[src/rtl/cordic_rotation_engine.sv]
// Iterative rotation-mode CORDIC: 12 shift-add iterations drive the angle z to zero
// and rotate (x, y) by theta. The result carries the CORDIC gain of about 1.6468.
module cordic_rotation_engine (
    input  logic               clk,
    input  logic               rst_n,
    input  logic               start,
    input  logic signed [13:0] x_in,
    input  logic signed [13:0] y_in,
    input  logic signed [13:0] theta_in,
    output logic signed [13:0] x_out,
    output logic signed [13:0] y_out,
    output logic signed [13:0] z_out,
    output logic               busy,
    output logic               done,
    output logic               dbg_state
);

    // Handshake: start is sampled only while idle (busy=0); busy stays high for the
    // 12 iteration cycles and done pulses for one cycle as the outputs update.
    localparam logic [0:0] ST_IDLE = 1'b0;
    localparam logic [0:0] ST_ROT  = 1'b1;

    logic [0:0]         r_state;
    logic signed [13:0] r_x;
    logic signed [13:0] r_y;
    logic signed [13:0] r_z;
    logic [3:0]         r_i;
    logic signed [13:0] r_x_out;
    logic signed [13:0] r_y_out;
    logic signed [13:0] r_z_out;
    logic               r_busy;
    logic               r_done;

    logic signed [13:0] w_angle;
    logic signed [13:0] w_x_sh;
    logic signed [13:0] w_y_sh;
    logic signed [13:0] w_x_nxt;
    logic signed [13:0] w_y_nxt;
    logic signed [13:0] w_z_nxt;

    // atan(2^-i) in S1.12
    always_comb begin
        w_angle = 14'sd0;
        case (r_i)
            4'd0:  w_angle = 14'sd3217;
            4'd1:  w_angle = 14'sd1899;
            4'd2:  w_angle = 14'sd1003;
            4'd3:  w_angle = 14'sd509;
            4'd4:  w_angle = 14'sd256;
            4'd5:  w_angle = 14'sd128;
            4'd6:  w_angle = 14'sd64;
            4'd7:  w_angle = 14'sd32;
            4'd8:  w_angle = 14'sd16;
            4'd9:  w_angle = 14'sd8;
            4'd10: w_angle = 14'sd4;
            4'd11: w_angle = 14'sd2;
            default: w_angle = 14'sd0;
        endcase
    end

    always_comb begin
        w_x_sh = r_x >>> r_i;
        w_y_sh = r_y >>> r_i;
        if (!r_z[13]) begin
            w_x_nxt = r_x - w_y_sh;
            w_y_nxt = r_y + w_x_sh;
            w_z_nxt = r_z - w_angle;
        end else begin
            w_x_nxt = r_x + w_y_sh;
            w_y_nxt = r_y - w_x_sh;
            w_z_nxt = r_z + w_angle;
        end
    end

    always_ff @(posedge clk or negedge rst_n) begin
        if (!rst_n) begin
            r_state <= ST_IDLE;
            r_x     <= '0;
            r_y     <= '0;
            r_z     <= '0;
            r_i     <= '0;
            r_x_out <= '0;
            r_y_out <= '0;
            r_z_out <= '0;
            r_busy  <= 1'b0;
            r_done  <= 1'b0;
        end else begin
            r_done <= 1'b0;
            case (r_state)
                ST_IDLE: begin
                    if (start) begin
                        r_x     <= x_in;
                        r_y     <= y_in;
                        r_z     <= theta_in;
                        r_i     <= 4'd0;
                        r_busy  <= 1'b1;
                        r_state <= ST_ROT;
                    end
                end
                ST_ROT: begin
                    r_x <= w_x_nxt;
                    r_y <= w_y_nxt;
                    r_z <= w_z_nxt;
                    if (r_i == 4'd11) begin
                        // Last iteration result goes straight to the output registers.
                        r_x_out <= w_x_nxt;
                        r_y_out <= w_y_nxt;
                        r_z_out <= w_z_nxt;
                        r_done  <= 1'b1;
                        r_busy  <= 1'b0;
                        r_i     <= 4'd0;
                        r_state <= ST_IDLE;
                    end else begin
                        r_i <= r_i + 4'd1;
                    end
                end
                default: r_state <= ST_IDLE;
            endcase
        end
    end

    assign x_out     = r_x_out;
    assign y_out     = r_y_out;
    assign z_out     = r_z_out;
    assign busy      = r_busy;
    assign done      = r_done;
    assign dbg_state = r_state;

endmodule

[config.mk]
export PLATFORM = asap7
export DESIGN_NAME = cordic_rotation_engine
export DESIGN_NICKNAME = d
export VERILOG_FILES = /design/src/rtl/cordic_rotation_engine.sv
export SDC_FILE = /design/constraint.sdc
export NUM_CORES = 1
export LEC_CHECK = 0
export ABC_AREA = 0
export BUFFER_PORTS_ARGS = -buffer_cell BUFx2_ASAP7_75t_R
export CAP_MARGIN = 20
export CORE_MARGIN = 1
export CORE_UTILIZATION = 60
export CORNER = TC
export DETAILED_ROUTE_END_ITERATION = 8
export MAX_ROUTING_LAYER = M5
export PLACE_DENSITY = 0.92
export REMOVE_ABC_BUFFERS = 1
export SYNTH_ARGS = -nofsm -noshare
export SYNTH_HDL_FRONTEND = slang
export SYNTH_SLANG_ARGS = --single-unit
[constraint.sdc]
# times in ps, capacitances in fF
create_clock -name clk -period 880 [get_ports clk]
set_input_delay 88 -clock clk [delete_from_list [all_inputs] [get_ports clk]]
set_output_delay 88 -clock clk [all_outputs]
set_load 1 [all_outputs]
### Word-level counts from Yosys, hierarchy flattened

Memories as Yosys holds them, arrays and structs flattened.
Index checks and enable logic that the tools add are counted.

| storage, ports and cells | value |
|---|---|
| flip-flop bits (word level) | 91 |
| memory bits (read-only) | 192 |
| input port bits | 45 |
| output and inout bits | 45 |
| word-level logic and storage cells | 46 |
| memories | 1 |

| operators by class | value |
|---|---|
| add/subtract/negate cells | 7 |
| equality and inequality tests | 3 |
| shifts and indexed selects | 2 |
| mux-type cells | 20 |
| bitwise logic cells | 1 |
| reduce and logical (&&, ||, !) cells | 2 |

Memories:

| name | depth | width | read ports | clocked after memory_dff | wr ports | RTL line | text |
|---|---|---|---|---|---|---|---|
| (name not given) | 16 | 12 | 1 | 0 | 0 | 44 | `case (r_i)` |

Operator list:

| operator | count |
|---|---|
| 2-to-1 mux 14 bit | 6 |
| one-hot mux 14 bit (2 select lines) | 3 |
| adder 14 bit | 3 |
| subtractor 14 bit | 3 |
| >>> shifter 14 x 4 -> 14 bit | 2 |
| 2-to-1 mux 4 bit | 2 |
| one-hot mux 4 bit (2 select lines) | 1 |
| 2-to-1 mux 1 bit | 6 |
| adder 4 x 1 -> 4 bit (second input constant) | 1 |
| equality test 4 bit (second input constant) | 1 |
| one-hot mux 1 bit (2 select lines) | 2 |
| AND reduction 2 bit | 2 |
| != test 2 x 1 -> 1 bit (second input constant) | 1 |
| != test 2 bit (second input constant) | 1 |
| inverter 1 bit | 1 |

### Depth between registers and ports, before layout

| logic depth | value |
|---|---|
| word-level depth | 4 |
| mapped depth | 22 |

### Worst setup path after synthesis

OpenSTA, ideal clock, no wires.

| timing | value |
|---|---|
| kind | register to register |
| start | reg r_i[1] |
| end | reg r_x[12] |
| setup time | 8.4 ps |
| data arrival time | 673.7 ps |
| setup slack | 197.9 ps |
| cell stages (with the launch flop) | 22 |
| clock period less this slack | 682.1 ps |
| path through | DFFASRHQNx1 -> BUFx6f -> BUFx6f -> BUFx3 -> OA211x2 -> OA21x2 -> OR3x1 -> OR4x1 -> BUFx2 -> AND2x2 -> XNOR2x2 -> FAx1 -> INVx1 -> AOI211x1 -> AOI21x1 -> AND4x1 -> AO221x1 -> AO21x1 -> AND2x2 -> AO221x1 -> XNOR2x2 -> OA21x2 |

| on the way | value |
|---|---|
| word-level cells in the longest chain between the ends | 4 |

RTL lines:

| item | RTL line | text |
|---|---|---|
| from (decl) | 27 | `logic [3:0] r_i;` |
| from (signal assigned) | 114 | `r_i <= r_i + 4'd1;` |
| >>> shifter 14 x 4 -> 14 bit * | 63 | `w_y_sh = r_y >>> r_i;` |
| subtractor 14 bit / adder 14 bit (equally long branches) | 65, 69 |  |
| 2-to-1 mux 14 bit * | 64 | `if (!r_z[13]) begin` |
| one-hot mux 14 bit (2 select lines) * | 89 | `case (r_state)` |
| to (signal assigned) | 92 | `r_x <= x_in;` |
| to (signal assigned) | 101 | `r_x <= w_x_nxt;` |
| to (decl) | 24 | `logic signed [13:0] r_x;` |

Mark *: on every way between the ends. The rest lies on a longest branch, timed or not.
A chain may end at the register's enable or synchronous reset.

### Worst setup path after layout

| timing | value |
|---|---|
| start | reg r_i[0] |
| end | reg r_x_out[12] (netlist: x_out[12]) |

| on the way | value |
|---|---|
| word-level cells in the longest chain between the ends | 3 |

RTL lines:

| item | RTL line | text |
|---|---|---|
| >>> shifter 14 x 4 -> 14 bit | 63 |  |
| subtractor 14 bit / adder 14 bit (equally long branches) | 65, 69 |  |
| 2-to-1 mux 14 bit | 64 |  |
| to (signal assigned) | 106 | `r_x_out <= w_x_nxt;` |
| to (decl) | 28 | `logic signed [13:0] r_x_out;` |

Parallel ways exist; a longest one is shown, timed or not.

==> results by group <==
Finish
  • Layout fillers: 1,229
  • Highest-count cells in the layout ignoring fill and taps: INVx1, NAND2x1, OA21x2, DFFASRHQNx1, TIEHIx1
  • Final net count: 1,302
  • Share of cells above drive strength 1: 42.62%
  • Area growth from synthesis to layout: 7.773%
  • Most common cell after layout, fill and taps aside: INVx1
  • Non-filler instance count after layout: 1,365
  • Antenna Cells: 0
  • Non-Filler Cell Area, Final: 151.4 µm²

Worst setup path
  • Cell chain of the critical path: BUFx3 > OA211x2 > OA31x2 > OR3x1 > OR4x1 > AND2x2 > XNOR2x2 > FAx1 > INVx1 > AOI211x1 > AOI21x1 > AND4x1 > AO221x1 > AO21x1 > AND2x2 > AO221x1 > XNOR2x2 > OA21x2
  • First element of the critical path: r_i[0]
  • Critical Path Start Type: register
  • Element type at the critical path end: register
  • Signal arrival time at the worst endpoint: 827 ps
  • Startpoint of the lowest-slack register-to-register path: r_i[0]
  • Worst reg-to-reg setup slack: 105 ps
  • Max stage delay on crit path: 84 ps
  • CP max FO: 53
  • Required arrival time at the worst endpoint: 932 ps
  • CP top delay family: compound AO/OA/AOI/OAI gates
  • Critical-path cell with the highest stage delay: OR4x1
  • Category of the most critical setup path: reg2reg
  • Worst Path Buf+Inv: 2

Routing
  • Routed wirelength normalized by instance count: 2.262 µm
  • DR top layer: M5
  • Wire length the detailed router placed on M2: 1017 µm
  • Vias: 10.84k
  • Detailed-router iteration count before antenna repair: 6
  • Routed wl M4: 353 µm
  • Detailed Route WL: 3087 µm
  • Number of violations reported at the end of detailed-routing iteration 0: 418
  • Count of antenna-violating nets left after detailed routing: 0
  • Number of DRC violations after detailed routing: 0
  • Avg Vias per Cell: 7.941
  • M3 WL post-DR: 1636 µm

Logic synthesis
  • Top flip-flop cell by instance count after synthesis: DFFASRHQNx1
  • Share of async-settable or async-resettable flops after synthesis: 100.0%
  • Cells after synthesis: 1,124
  • Register area share after synthesis: 24.55%
  • Number of register bits inferred by synthesis: 91
  • Total standard cell area after synthesis: 140.5 µm²
  • Synthesis Warnings: 1
  • Mapped Avg Cell Area: 0.1250 µm²
  • Number of distinct library cells after synthesis: 42

Status
  • Status: finished, final reports clean

Clock tree
  • Clk slew on worst S/H paths: 31 ps
  • Clock Tree Root: BUFx4
  • Worst skew pair latency: 70 ps
  • Clock tree sinks: 91
  • CTS tree: built
  • Number of H-tree branching levels: 3
  • Post-cts hold buffer count: 0
  • Cells resized by post-CTS repair: 0
  • Cts bufs inserted: 9
  • Number of setup buffers added after CTS: 0
  • Clock tree buffer depth: 2

Global route
  • Number of global-route vias before repair: 9,803
  • First-pass GRT wire length: 4875 µm
  • Total overflow reported by the global router: 0
  • Pin count of the biggest net entering global routing: 63
  • Total global-route track usage: 16.10%

Timing
  • Number of hold-slack violations in the final timing report: 0
  • Post-route clock skew: 6.701 ps
  • Final max-slew violation count: 0
  • Max frequency: 1.291 GHz
  • Min cycle time layout: 774.6 ps
  • Actual slew at the worst max-slew pin: 225.4 ps
  • Crit share post-route: 88.02%
  • RSZ-0062 raised after global routing: false
  • Max-slew headroom: 29.55%
  • Final setup fails: 0

Die
  • Core Rows: 56
  • Die area: 299.4 µm²
  • Core Region: 230.2 µm²
  • Initial core utilization: 61.02%
  • Vertical extent of the die: 17.30 µm
  • Ports placed on the boundary: 90
  • Die W: 17.30 µm

Placed design
  • Half-perimeter wire length of the detailed placement result: 2230 µm
  • Cell area reported after detailed placement: 149.2 µm²
  • Buffers added on ports: 89
  • Placed Cells incl. Taps: 1,349
  • Placer congestion estimate: 0.7031

Hold path
  • Tightest Hold Check Type: in2async

Run
  • Maxcap violations: 0
[path summary, 6_finish.rpt]
| check | depth (start not counted) | end |
|---|---|---|
| max in group asynchronous | 2 | y_out[7] |
| min | 1 | z_out[11] |
| min in group clk | 2 | r_x[0] |
| max reg2reg | 18 | x_out[12] |
| max | 18 | x_out[12] |
| min reg2reg | 2 | y_out[0] |
[flip-flops by register name, summed over array words and instances (netlist names)]
name,flops
done,1
r_x,14
r_i,4
dbg_state,1
x_out,14
r_z,14
r_y,14
busy,1
z_out,14
y_out,14
[cell type report]
| type | count | area (µm²) | share of cell area, % |
|---|---|---|---|
| Clock buffer | 11 | 1.327 | 0.8762 |
| Clock inverter | 5 | 0.9040 | 0.5970 |
| Inverter | 129 | 5.686 | 3.755 |
| Multi-Input combinational cell | 823 | 93.87 | 61.99 |
| Sequential cell | 91 | 34.50 | 22.78 |
| Tap cell | 112 | 3.266 | 2.157 |
| Tie cell | 91 | 3.980 | 2.629 |
| Timing Repair Buffer | 103 | 7.902 | 5.219 |
[through the flow]
stage                     TNS, ps  utilization (%)  worst slack (ps)  hold WS, ps
after floorplan            -46.07                -            -14.78        66.84
after global placement          0            64.80             136.0        69.78
after detailed placement        0            64.80             126.6        70.75
after CTS                       0            65.77             124.6        35.20
after global routing            0            65.77             93.98        34.64
final                           0            65.77             105.4        29.87
[cell families after synthesis]
logic type / after synthesis / synth area share (%)
buffers and inverters: 209 / 8.613
xor gates and xnor gates: 80 / 9.173
DFF: 91 / 24.55
AOI/OAI and AO/OA: 363 / 31.35
other: 1 / 0.03113
adders and majority gates: 39 / 4.109
and+or+nand+nor: 341 / 22.17
[metal layers]
metal  GRT usage [%]  vias to the layer above
M2             27.59                     5911
M4             2.605                       90
M6                 -                        0
M1                 -                     4015
M5             2.735                        0
M7                 -                        -
M3             26.90                      824
[synth_stat cells (5+ instances only)]
cell / count / area [µm²]
BUFx3: 7 / 0.6124
NOR2x1: 29 / 2.537
AOI211x1: 11 / 1.925
NOR3x1: 7 / 1.123
NAND3x1: 5 / 0.8019
AND4x1: 5 / 0.5103
OAI21x1: 13 / 1.516
OA31x2: 18 / 3.937
MAJx2: 30 / 3.937
FAx1: 9 / 1.837
OR4x1: 14 / 1.429
AO22x1: 6 / 0.7873
BUFx2: 66 / 4.811
XOR2x2: 25 / 4.010
AO31x2: 15 / 3.499
INVx1: 126 / 5.511
AND3x1: 28 / 2.449
AO32x1: 7 / 0.8165
NAND2x1: 116 / 10.15
AO221x1: 14 / 2.041
OR2x2: 29 / 2.537
AO21x1: 71 / 6.211
XNOR2x2: 51 / 8.179
AND2x2: 60 / 5.249
OR3x1: 43 / 3.762
AOI21x1: 19 / 2.216
BUFx6f: 6 / 0.8748
DFFASRHQNx1: 91 / 34.50
OA21x2: 95 / 9.696
OA211x2: 83 / 9.681
Power is left out: the tool's default activity adds up to more than one toggle a clock period on the data nets, which glitch-free logic cannot reach.
